File: src/rtl/flipdot_frame_receiver.sv
// flipdot_frame_receiver: 8N1 UART receiver plus flipdot panel frame parser.
// Bytes are deserialised from rxd and parsed as start, command, address,
// NUM_COLS column bytes and end. Each 7-bit column is written out through
// col_we/col_addr/col_data. Everything runs on uclk.
module flipdot_frame_receiver #(
   parameter int         CLKS_PER_BIT = 16,
   parameter int         NUM_COLS     = 28,
   parameter logic [7:0] PANEL_ADDR   = 8'h00
) (
   input  logic       uclk,
   input  logic       reset,
   input  logic       rxd,
   output logic       col_we,
   output logic [4:0] col_addr,
   output logic [6:0] col_data,
   output logic       frame_valid,
   output logic       refresh,
   output logic       frame_err,
   output logic       busy
);

   localparam int             CW        = $clog2(CLKS_PER_BIT);
   localparam logic [CW-1:0]  HALF_LAST = CW'(CLKS_PER_BIT / 2 - 1);
   localparam logic [CW-1:0]  BIT_LAST  = CW'(CLKS_PER_BIT - 1);
   localparam logic [4:0]     COL_LAST  = 5'(NUM_COLS - 1);

   localparam logic [7:0] BYTE_SOF   = 8'h80;
   localparam logic [7:0] BYTE_REF   = 8'h83;
   localparam logic [7:0] BYTE_NOREF = 8'h84;
   localparam logic [7:0] BYTE_EOF   = 8'h8F;
   localparam logic [7:0] BYTE_BCAST = 8'hFF;

   typedef enum logic [1:0] {RX_IDLE, RX_START, RX_DATA, RX_STOP} rx_state_t;
   typedef enum logic [2:0] {P_HUNT, P_CMD, P_ADDR, P_DATA, P_END, P_SKIP} p_state_t;

   // Line conditioning: synchroniser stages and the edge-detect copy.
   logic rxd_s1_q, rxd_s2_q, rxd_prev_q;

   // UART receiver state.
   rx_state_t         rx_state_q, rx_state_d;
   logic [CW-1:0]     clk_cnt_q, clk_cnt_d;
   logic [2:0]        bit_cnt_q, bit_cnt_d;
   logic [7:0]        shift_q, shift_d;
   logic              byte_rdy_q, byte_rdy_d;
   logic              stop_err_q, stop_err_d;

   // Parser state and registered outputs.
   p_state_t          p_state_q, p_state_d;
   logic              cmd_ref_q, cmd_ref_d;
   logic [4:0]        col_cnt_q, col_cnt_d;
   logic              col_we_q, col_we_d;
   logic [4:0]        col_addr_q, col_addr_d;
   logic [6:0]        col_data_q, col_data_d;
   logic              fv_q, fv_d;
   logic              refresh_q, refresh_d;
   logic              perr_q, perr_d;

   // Synchronise rxd; all stages reset to the idle-high line level.
   always_ff @(posedge uclk) begin
      // NOTE: state registers use non-blocking assignments so every flop samples pre-edge values.
      if (reset) begin
         rxd_s1_q   <= 1'b1;
         rxd_s2_q   <= 1'b1;
         rxd_prev_q <= 1'b1;
      end else begin
         rxd_s1_q   <= rxd;
         rxd_s2_q   <= rxd_s1_q;
         rxd_prev_q <= rxd_s2_q;
      end
   end

   // UART receiver next-state: start-bit qualification, LSB-first shift, stop check.
   always_comb begin
      // NOTE: every output of this block gets a default first, so no latch can be inferred.
      rx_state_d = rx_state_q;
      clk_cnt_d  = clk_cnt_q;
      bit_cnt_d  = bit_cnt_q;
      shift_d    = shift_q;
      byte_rdy_d = 1'b0;
      stop_err_d = 1'b0;
      unique case (rx_state_q)
         RX_IDLE: begin
            if (rxd_prev_q && !rxd_s2_q) begin
               rx_state_d = RX_START;
               clk_cnt_d  = '0;
               bit_cnt_d  = '0;
            end
         end
         RX_START: begin
            if (clk_cnt_q == HALF_LAST) begin
               clk_cnt_d  = '0;
               rx_state_d = rxd_s2_q ? RX_IDLE : RX_DATA;
            end else begin
               clk_cnt_d = clk_cnt_q + 1'b1;
            end
         end
         RX_DATA: begin
            if (clk_cnt_q == BIT_LAST) begin
               clk_cnt_d = '0;
               shift_d   = {rxd_s2_q, shift_q[7:1]};
               if (bit_cnt_q == 3'd7) begin
                  rx_state_d = RX_STOP;
               end else begin
                  bit_cnt_d = bit_cnt_q + 1'b1;
               end
            end else begin
               clk_cnt_d = clk_cnt_q + 1'b1;
            end
         end
         RX_STOP: begin
            if (clk_cnt_q == BIT_LAST) begin
               clk_cnt_d  = '0;
               rx_state_d = RX_IDLE;
               if (rxd_s2_q) begin
                  byte_rdy_d = 1'b1;
               end else begin
                  stop_err_d = 1'b1;
               end
            end else begin
               clk_cnt_d = clk_cnt_q + 1'b1;
            end
         end
         default: rx_state_d = RX_IDLE;
      endcase
   end

   // UART receiver registers.
   always_ff @(posedge uclk) begin
      if (reset) begin
         rx_state_q <= RX_IDLE;
         clk_cnt_q  <= '0;
         bit_cnt_q  <= '0;
         shift_q    <= '0;
         byte_rdy_q <= 1'b0;
         stop_err_q <= 1'b0;
      end else begin
         rx_state_q <= rx_state_d;
         clk_cnt_q  <= clk_cnt_d;
         bit_cnt_q  <= bit_cnt_d;
         shift_q    <= shift_d;
         byte_rdy_q <= byte_rdy_d;
         stop_err_q <= stop_err_d;
      end
   end

   // Parser next-state: advances on each received byte; a stop-bit error forces hunt.
   always_comb begin
      p_state_d  = p_state_q;
      cmd_ref_d  = cmd_ref_q;
      col_cnt_d  = col_cnt_q;
      col_we_d   = 1'b0;
      col_addr_d = col_addr_q;
      col_data_d = col_data_q;
      fv_d       = 1'b0;
      refresh_d  = 1'b0;
      perr_d     = 1'b0;
      if (stop_err_q) begin
         p_state_d = P_HUNT;
      end else if (byte_rdy_q) begin
         unique case (p_state_q)
            P_HUNT: begin
               if (shift_q == BYTE_SOF) p_state_d = P_CMD;
            end
            P_CMD: begin
               if (shift_q == BYTE_REF || shift_q == BYTE_NOREF) begin
                  cmd_ref_d = (shift_q == BYTE_REF);
                  p_state_d = P_ADDR;
               end else begin
                  perr_d    = 1'b1;
                  p_state_d = P_HUNT;
               end
            end
            P_ADDR: begin
               if (shift_q == PANEL_ADDR || shift_q == BYTE_BCAST) begin
                  col_cnt_d = '0;
                  p_state_d = P_DATA;
               end else begin
                  p_state_d = P_SKIP;
               end
            end
            P_DATA: begin
               if (!shift_q[7]) begin
                  col_we_d   = 1'b1;
                  col_addr_d = col_cnt_q;
                  col_data_d = shift_q[6:0];
                  if (col_cnt_q == COL_LAST) begin
                     p_state_d = P_END;
                  end else begin
                     col_cnt_d = col_cnt_q + 1'b1;
                  end
               end else begin
                  // A start byte mid-frame resyncs straight onto the new frame.
                  perr_d    = 1'b1;
                  p_state_d = (shift_q == BYTE_SOF) ? P_CMD : P_HUNT;
               end
            end
            P_END: begin
               if (shift_q == BYTE_EOF) begin
                  fv_d      = 1'b1;
                  refresh_d = cmd_ref_q;
               end else begin
                  perr_d = 1'b1;
               end
               p_state_d = P_HUNT;
            end
            P_SKIP: begin
               if (shift_q == BYTE_EOF) begin
                  p_state_d = P_HUNT;
               end else if (shift_q == BYTE_SOF) begin
                  p_state_d = P_CMD;
               end
            end
            default: p_state_d = P_HUNT;
         endcase
      end
   end

   // Parser registers and registered output strobes.
   always_ff @(posedge uclk) begin
      if (reset) begin
         p_state_q  <= P_HUNT;
         cmd_ref_q  <= 1'b0;
         col_cnt_q  <= '0;
         col_we_q   <= 1'b0;
         col_addr_q <= '0;
         col_data_q <= '0;
         fv_q       <= 1'b0;
         refresh_q  <= 1'b0;
         perr_q     <= 1'b0;
      end else begin
         p_state_q  <= p_state_d;
         cmd_ref_q  <= cmd_ref_d;
         col_cnt_q  <= col_cnt_d;
         col_we_q   <= col_we_d;
         col_addr_q <= col_addr_d;
         col_data_q <= col_data_d;
         fv_q       <= fv_d;
         refresh_q  <= refresh_d;
         perr_q     <= perr_d;
      end
   end

   assign col_we      = col_we_q;
   assign col_addr    = col_addr_q;
   assign col_data    = col_data_q;
   assign frame_valid = fv_q;
   assign refresh     = refresh_q;
   assign frame_err   = perr_q | stop_err_q;
   assign busy        = (p_state_q == P_CMD) || (p_state_q == P_ADDR) ||
                        (p_state_q == P_DATA) || (p_state_q == P_END);

endmodule

File: config.mk
export PLATFORM = ihp-sg13g2
export DESIGN_NAME = flipdot_frame_receiver
export DESIGN_NICKNAME = d
export VERILOG_FILES = /design/src/rtl/flipdot_frame_receiver.sv
export SDC_FILE = /design/constraint.sdc
export NUM_CORES = 1
export LEC_CHECK = 0
export ABC_AREA = 1
export BUFFER_PORTS_ARGS = -buffer_cell sg13g2_buf_2
export CAP_MARGIN = 10
export CORE_ASPECT_RATIO = 1.75
export CORE_MARGIN = 25
export CORE_UTILIZATION = 47
export DETAILED_ROUTE_END_ITERATION = 6
export PLACE_DENSITY_LB_ADDON = 0.3
export SLEW_MARGIN = 20
export SYNTH_ARGS = -nofsm -noshare
export SYNTH_HDL_FRONTEND = slang
export SYNTH_SLANG_ARGS = --single-unit
File: constraint.sdc
create_clock -name uclk -period 1.35 [get_ports uclk]
set_input_delay 0.27 -clock uclk [delete_from_list [all_inputs] [get_ports uclk]]
set_output_delay 0.27 -clock uclk [all_outputs]
set_load 0.01 [all_outputs]
==> flow_metrics.tcl, run 1 <==
set metrics [dict create \
    status "finished clean" \
    wl_metal3_mm 2.372 \
    holdWs_ns 0.2010 \
    grt_first_pass_wirelength_mm 11.20 \
    clock-sinks 47 \
    critPathMaxFanout 8 \
    final_max_slew_viol_count 0 \
    post-place-ws_ns 0.1387 \
    cts_inserted_buffers 9 \
    clockPowerShare_pct 19.2 \
    fmax_mhz 806.7 \
    postRouteAntennaNets 0 \
    fin_crit_sh_pct 91.83 \
    finalHoldViolations 0 \
    rsz0062_at_grt "no" \
    cts_setup_buffers 0 \
    drt_iter0_drc 69 \
    cts-root-buf "buf_4" \
    drtPass1Iterations 4 \
    ir_worst_vdd_uv 4220 \
    setup_tns_ns 0 \
    netlist_area_um2 4351 \
    die_h_um 177.3 \
    initial_utilization_pct 48.44 \
    yosysWarnings 1 \
    worstPathArrival_ns 1.35 \
    dr_wl_metal4_um 177 \
    syn2layout_area_growth_pct 14.35 \
    core_area_um2 8981 \
    track_usage_pct 4.581 \
    crit_start "p_state_q[0]" \
    ys_ff_latch 47 \
    multi_input_area_um2 1722 \
    fin_skew_ns 0.003486 \
    combPwrFrac_pct 10.1 \
    ys.flop_type "dfrbpq_1" \
    p_seq_share_pct 70.7 \
    worst_pin_slew_ns 0.2475 \
    period_minus_slack_ns 1.240 \
    metal2_length_mm 4.242 \
    crit_type "reg -> reg" \
    vias 1991 \
    p_switching_uw 507.3 \
    yosysUniqueCellTypes 27 \
    rr_startpoint "p_state_q[0]" \
    clk_latency_ns 0.23 \
    cap_violations 0 \
    p_per_area_nw_per_um2 563.9 \
    drc_errors 0 \
    drv_fanout 0 \
    gp_congestion 0.4761 \
    slew_headroom_pct 90.13 \
    layout_common_cells "47 x tiehi, 46 x dfrbpq_1, 38 x nand2_1, 33 x inv_1, 32 x a21oi_1" \
    syn_inst 282 \
    clockBufferDepth 2 \
    cts.reportedPaths.clkPinSlew_ns 0.05 \
    hold_path_startpoint "rxd" \
    routed_wl_mm 6.791 \
    leakage_uw 0.2661 \
    totalPowerFinal_uw 2806 \
    dp_hpwl_mm 5.336 \
    fillCellCount 514 \
    antenna_found_initial 0 \
    cts_tree "built" \
    synth_area_per_cell_um2 15.43 \
    die_w_um 122.7 \
    diodes 0 \
    die-area_um2 21760 \
    cp-start-kind "register" \
    ys_seq_area_share_pct 52.92 \
    ios 20 \
    hp-class "in -> reg" \
    internal-power_uw 2298 \
    post_drt_wl_per_cell_um 18.76 \
    grt_overflow 0 \
    setup_slack_ns 0.1104 \
    setup_viol 0 \
    grt_max_degree 9 \
    post-route-cell-area_um2 4975 \
    required_ns 1.46 \
    grt_pass1_vias 1919 \
    tap_cells 0 \
    critPathCaptureType "register" \
    final_common_cell "tiehi" \
    swShare_pct 18.08 \
    drive_gt1_share_pct 14.09 \
    numPortBuffers 19 \
    rows 33 \
    final_nets 366 \
    htreeDepth 3 \
    vias_per_cell 5.500 \
    register_area_um2 2304 \
    placed_area_um2 4837 \
]
-- cells in the mapped netlist (2+ instances only) --
cell       n  area share [%]
nor2_2     4             1.0
nand3_1   10             2.1
nand2_2    2            0.50
inv_2      2            0.33
nand2b_1   8             1.7
and2_1     2            0.42
buf_8      2             1.1
nand4_1    4             1.0
xnor2_1    2            0.67
o21ai_1   27             5.6
nor2b_1    8             1.7
a21oi_1   32             6.7
nand2_1   38             6.3
buf_4      4             1.3
inv_1     32             4.0
nor2_1    29             4.8
a21oi_2    9             3.0
nor3_1    10             2.1
a21o_1     3            0.88
dfrbpq_1  47              53
-- power groups by stage --
stage / Clock, uW / Combinational [uW] / Sequential, uW
CTS: 566 / 276 / 1980
floorplan: 0 / 229 / 2000
global placement: 0 / 266 / 2010
finish: 538 / 283 / 1980
detailed placement: 0 / 274 / 2010
global route: 612 / 318 / 1990
-- critical path: stages (launching register included) --
cell and delay (ns):
dfrbpq_1 0.26, nand3_1 0.17, nor2_2 0.10, inv_2 0.05, nor2_2 0.13, buf_2 0.19, buf_1 0.15, a21oi_2 0.08
-- through the flow --
step                instances  util [%]
floorplan                 328         -
global route              362     55.39
finish                    362     55.39
global placement          352     53.86
detailed placement        352     53.86
CTS                       362     55.37
-- repair_timing --
action	4_1_cts	5_1_grt
setup endpoints to repair	0	1
hold buffers	0	0
gates resized for setup	0	1
hold endpoints to repair	0	0
-- cells by family after synthesis --
family	count (synthesis)	synth area share, %
AO/OA/AOI/OAI	72	16.43
XOR/XNOR	2	0.6672
buffers and inverters	42	7.340
flip-flops	47	52.92
other	1	0.1668
AND/OR/NAND/NOR	118	22.48
-- sequential cells by signal, indices dropped and copies added (netlist names) --
| signal | count |
|---|---|
| bit_cnt_q | 3 |
| byte_rdy_q | 1 |
| clk_cnt_q | 4 |
| cmd_ref_q | 1 |
| col_addr | 5 |
| col_cnt_q | 5 |
| col_data | 7 |
| col_we | 1 |
| frame_valid | 1 |
| p_state_q | 3 |
| perr_q | 1 |
| refresh | 1 |
| rx_state_q | 2 |
| rxd_prev_q | 1 |
| rxd_s1_q | 1 |
| rxd_s2_q | 1 |
| shift_q | 8 |
| stop_err_q | 1 |
-- worst paths after layout --
kind              cells past startpoint     endpoint  slack (ns)
hold / removal                        2     rxd_s1_q        0.20
hold reg to reg                       1     rxd_s2_q        0.28
setup reg to reg                      7  col_data[1]        0.11
setup / recovery                      7  col_data[1]        0.11
-- layer usage --
layer   GRT usage [%]  share of wire, %
Metal2          13.83                62
Metal3          5.601                35
Metal4              0               2.6
Metal5              0                 0
-- cell type report --
cell class | count | area share, %
clock inverter | 1 | 0.1094
sequential | 47 | 46.32
clock buffer | 9 | 2.626
multi-input combinational | 192 | 34.61
tie | 47 | 6.856
timing repair buffer | 31 | 5.325
inverter | 35 | 4.158
Power figures use the tool's default switching activity.
==> run 2: changes to the inputs <==
--- a/config.mk
+++ b/config.mk
@@ -8,7 +8,6 @@
 export ABC_AREA = 1
 export BUFFER_PORTS_ARGS = -buffer_cell sg13g2_buf_2
 export CAP_MARGIN = 10
-export CORE_ASPECT_RATIO = 1.75
 export CORE_MARGIN = 25
 export CORE_UTILIZATION = 47
 export DETAILED_ROUTE_END_ITERATION = 6
==> flow_metrics.tcl, run 2 (synthesis gave the netlist of run 1 again) <==
set metrics [dict create \
    status "finished clean" \
    critPathMaxFanout 7 \
    fin_crit_sh_pct 91.33 \
    postRouteAntennaNets 0 \
    cts-root-buf "buf_4" \
    grt_pass1_vias 1922 \
    ir_worst_vdd_uv 3096 \
    top_register "shift_q" \
    diodes 0 \
    largest_register_ffs 8 \
    grt_first_pass_wirelength_mm 11.17 \
    post_drt_wl_per_cell_um 19.04 \
    p_per_area_nw_per_um2 559.8 \
    routed_wl_mm 6.874 \
    htreeDepth 3 \
    fmax_mhz 811.1 \
    slew_headroom_pct 90.05 \
    final_common_cell "tiehi" \
    cts.reportedPaths.clkPinSlew_ns 0.05 \
    vias_per_cell 5.427 \
    leakage_uw 0.2713 \
    grt_max_degree 9 \
    antenna_found_initial 0 \
    hp-class "in -> reg" \
    fin_skew_ns 0.003453 \
    die-area_um2 21380 \
    dp_hpwl_mm 5.421 \
    syn2layout_area_growth_pct 15.22 \
    required_ns 1.08 \
    layout_common_cells "47 x tiehi, 46 x dfrbpq_1, 38 x nand2_1, 33 x inv_1, 32 x a21oi_1" \
    post-place-ws_ns 0.1573 \
    drv_fanout 0 \
    setup_viol 0 \
    slowest_delay_ns 0.24 \
    drc_errors 0 \
    drive_gt1_share_pct 14.96 \
    core_area_um2 9027 \
    gp_congestion 0.4854 \
    cap_violations 0 \
    vias 1959 \
    worst_pin_slew_ns 0.2496 \
    crit_slowest_cell "dfrbpq_1" \
    hold_path_startpoint "reset" \
    drtPass1Iterations 4 \
    setup_slack_ns 0.1171 \
    cts_inserted_buffers 9 \
    setup_tns_ns 0 \
    crit_type "reg -> out" \
    worstPathArrival_ns 0.96 \
    drt_iter0_drc 109 \
    period_minus_slack_ns 1.233 \
    final_nets 365 \
    rsz0062_at_grt "no" \
    numPortBuffers 19 \
    final_max_slew_viol_count 0 \
    hold_buffers 0 \
    cp-start-kind "register" \
    rr_startpoint "p_state_q[0]" \
    crit_chain "nor3_1 > inv_1 > nand2_1 > a21o_1 > buf_2" \
    initial_utilization_pct 48.20 \
    tap_cells 0 \
    clock-sinks 47 \
    grt_overflow 0 \
    die_h_um 146.2 \
    finalHoldViolations 0 \
    track_usage_pct 4.606 \
    ios 20 \
    cts_tree "built" \
    die_w_um 146.2 \
    critPathCaptureType "output pin" \
    clockBufferDepth 2 \
    clk_latency_ns 0.23 \
    fillCellCount 502 \
    crit_start "p_state_q[0]" \
    rows 25 \
]
==> run 2: changes by cell type in the layout (fill, tap and decap cells not counted) <==
cell and change:
buf_8 +2, buf_4 +2, buf_2 -1, buf_1 -4
==> run 2: area by class of cell <==
class | count | area, um2 | area share [%]
tie cells | 47 | 341.1 | 6.804
flip-flops and latches | 47 | 2304 | 45.96
clock inverters | 1 | 5.443 | 0.1086
multi-input cells | 192 | 1722 | 34.35
repair buffers | 30 | 303.0 | 6.044
clock buffers | 9 | 130.6 | 2.606
inverters | 35 | 206.8 | 4.126
==> run 2: report_power, final <==
| group | internal (uW) | switching (uW) |
|---|---|---|
| Clock | 247 | 291 |
| Sequential | 1950 | 37.9 |
| Combinational | 105 | 176 |
| Total | 2300 | 505 |
==> run 2: repair_timing <==
action,CTS,global route
endpoints found under the setup margin,0,1
setup buffers,0,0
gates resized for setup,0,1
==> run 2: routing by layer <==
metal,share of wire [%],GRT usage (%),up-vias,wire (um)
Metal1,-,-,1072,-
Metal2,57,12.01,862,3894
Metal3,42,6.997,25,2862
Metal4,1.7,0,0,117
Metal5,0,0,-,0
==> run 2: through the flow <==
step	hold WS [ns]	cell area [um2]	util, %	power, uW	std cells
6_report	0.1803	5013	55.54	2806	361
5_1_grt	0.1725	5013	55.54	2924	361
4_1_cts	0.1777	5011	55.52	2825	361
3_5_place_dp	0.2577	4875	54.01	2289	351
3_3_place_gp	0.2538	4875	54.01	2274	351
2_1_floorplan	0.2462	4685	-	2228	328
==> run 2: final timing paths <==
path,to,slack (ns),cells after the start
worst max-delay path,busy,0.12,5
worst min-delay path,col_cnt_q[3],0.18,2
worst max register to register,col_addr[4],0.14,7
worst min register to register,stop_err_q,0.27,1
==> run 2: worst max-delay path, delay by kind of cell (launching register included) <==
kind                   cells  cell delay, ns
AND/OR/NAND/NOR            2            0.25
flip-flops                 1            0.24
buffers and inverters      2            0.17
AO/OA/AOI/OAI              1            0.08
==> run 3: changes to the inputs <==
==> constraint.sdc (replaced) <==
create_clock -name uclk -period 1.5 [get_ports uclk]
set_input_delay 0.3 -clock uclk [delete_from_list [all_inputs] [get_ports uclk]]
set_output_delay 0.3 -clock uclk [all_outputs]
set_load 0.01 [all_outputs]
==> flow_metrics.tcl, run 3 (synthesis gave the netlist of run 1 again) <==
set metrics [dict create \
    setup_tns_ns 0 \
    rsz0062_at_grt "no" \
    syn2layout_area_growth_pct 14.30 \
    cts_tree "built" \
    fin_skew_ns 0.003052 \
    vias_per_cell 5.320 \
    status "finished clean" \
    finalHoldViolations 0 \
    final_nets 366 \
    clockBufferDepth 2 \
    vias 1926 \
    grt_max_degree 9 \
    core_area_um2 9027 \
    track_usage_pct 4.489 \
    final_max_slew_viol_count 0 \
    largest_register_ffs 8 \
    leakage_uw 0.2669 \
    ios 20 \
    cp-start-kind "register" \
    slew_headroom_pct 89.71 \
    required_ns 1.20 \
    initial_utilization_pct 48.20 \
    p_per_area_nw_per_um2 505.7 \
    grt_pass1_vias 1919 \
    cts_inserted_buffers 9 \
    fillCellCount 529 \
    dp_hpwl_mm 5.372 \
    drc_errors 0 \
    critPathMaxFanout 6 \
    cts-root-buf "buf_4" \
    cts.reportedPaths.clkPinSlew_ns 0.04 \
    cts_setup_buffers 0 \
    drtPass1Iterations 4 \
    numPortBuffers 19 \
    crit_type "reg -> out" \
    drt_iter0_drc 91 \
    setup_viol 0 \
    top_register "shift_q" \
    diodes 0 \
    grt_overflow 0 \
    grt_first_pass_wirelength_mm 11.08 \
    die_h_um 146.2 \
    ff2ff_setup_slack_ns 0.27 \
    tap_cells 0 \
    drive_gt1_share_pct 13.81 \
    antenna_found_initial 0 \
    die-area_um2 21380 \
    die_w_um 146.2 \
    rows 25 \
    ir_worst_vdd_uv 3317 \
    worst_pin_slew_ns 0.2580 \
    layout_common_cells "47 x dfrbpq_1, 47 x tiehi, 38 x nand2_1, 33 x inv_1, 32 x a21oi_1" \
    cap_violations 0 \
    htreeDepth 3 \
    post-route-util_pct 55.10 \
    fin_crit_sh_pct 85.23 \
    gp_congestion 0.4776 \
    postRouteAntennaNets 0 \
    hold_buffers 0 \
    routed_wl_mm 6.698 \
    worstPathArrival_ns 0.98 \
    clock-sinks 47 \
    drv_fanout 0 \
    critPathCaptureType "output pin" \
    post_cts_resized 0 \
    post_drt_wl_per_cell_um 18.50 \
    clk_latency_ns 0.23 \
    hp-class "in -> reg" \
    period_minus_slack_ns 1.278 \
    fmax_mhz 782.2 \
]
[run 3: cell types whose count changed in the layout (fill, tap and decap cells not counted), sizes merged]
| cell | delta |
|---|---|
| buf | +1 |
[run 3: metal layers]
| layer | vias to the layer above | wire [um] | track usage [%] |
|---|---|---|---|
| Metal5 | - | 5 | 0 |
| Metal4 | 2 | 154 | 0 |
| Metal3 | 38 | 2758 | 6.603 |
| Metal2 | 814 | 3779 | 11.98 |
| Metal1 | 1072 | - | - |
[run 3: area by class of cell]
| type | count | area [um2] | share of cell area [%] |
|---|---|---|---|
| clock buffer | 9 | 130.6 | 2.627 |
| sequential | 47 | 2302 | 46.30 |
| clock inverter | 1 | 5.443 | 0.1094 |
| inverter | 35 | 206.8 | 4.159 |
| timing repair buffer | 31 | 264.9 | 5.327 |
| multi-input combinational | 192 | 1722 | 34.62 |
| tie | 47 | 341.1 | 6.859 |
[run 3: worst paths after layout]
path | start | endpoint | depth (start not counted)
setup reg to reg | p_state_q[0] | col_data[1] | 7
setup / recovery | p_state_q[2] | busy | 6
hold reg to reg | rxd_s1_q | rxd_s2_q | 1
hold / removal | rxd | rxd_s1_q | 2
[run 3: per-stage QoR]
step / area [um2] / hold WS [ns] / cells / setup WS, ns / total power, uW
after floorplan: 4685 / 0.2462 / 328 / 0.4549 / 2005
after global placement: 4837 / 0.2573 / 352 / 0.3111 / 2043
after detailed placement: 4837 / 0.2585 / 352 / 0.2760 / 2047
after CTS: 4973 / 0.2201 / 362 / 0.2190 / 2535
after global routing: 4973 / 0.2163 / 362 / 0.1188 / 2614
final: 4973 / 0.2314 / 362 / 0.2215 / 2515
[run 3: report_power, final]
group | total, uW | internal [uW] | switching [uW]
Sequential | 1780 | 1750 | 30.3
Clock | 484 | 223 | 262
Combinational | 246 | 92.1 | 154
[run 3: worst max-delay path, cell delays in order, from the launching register on]
cell      delay, ns
dfrbpq_1       0.27
inv_8          0.05
nor3_1         0.12
inv_1          0.07
nand2_1        0.06
a21o_1         0.09
buf_2          0.09
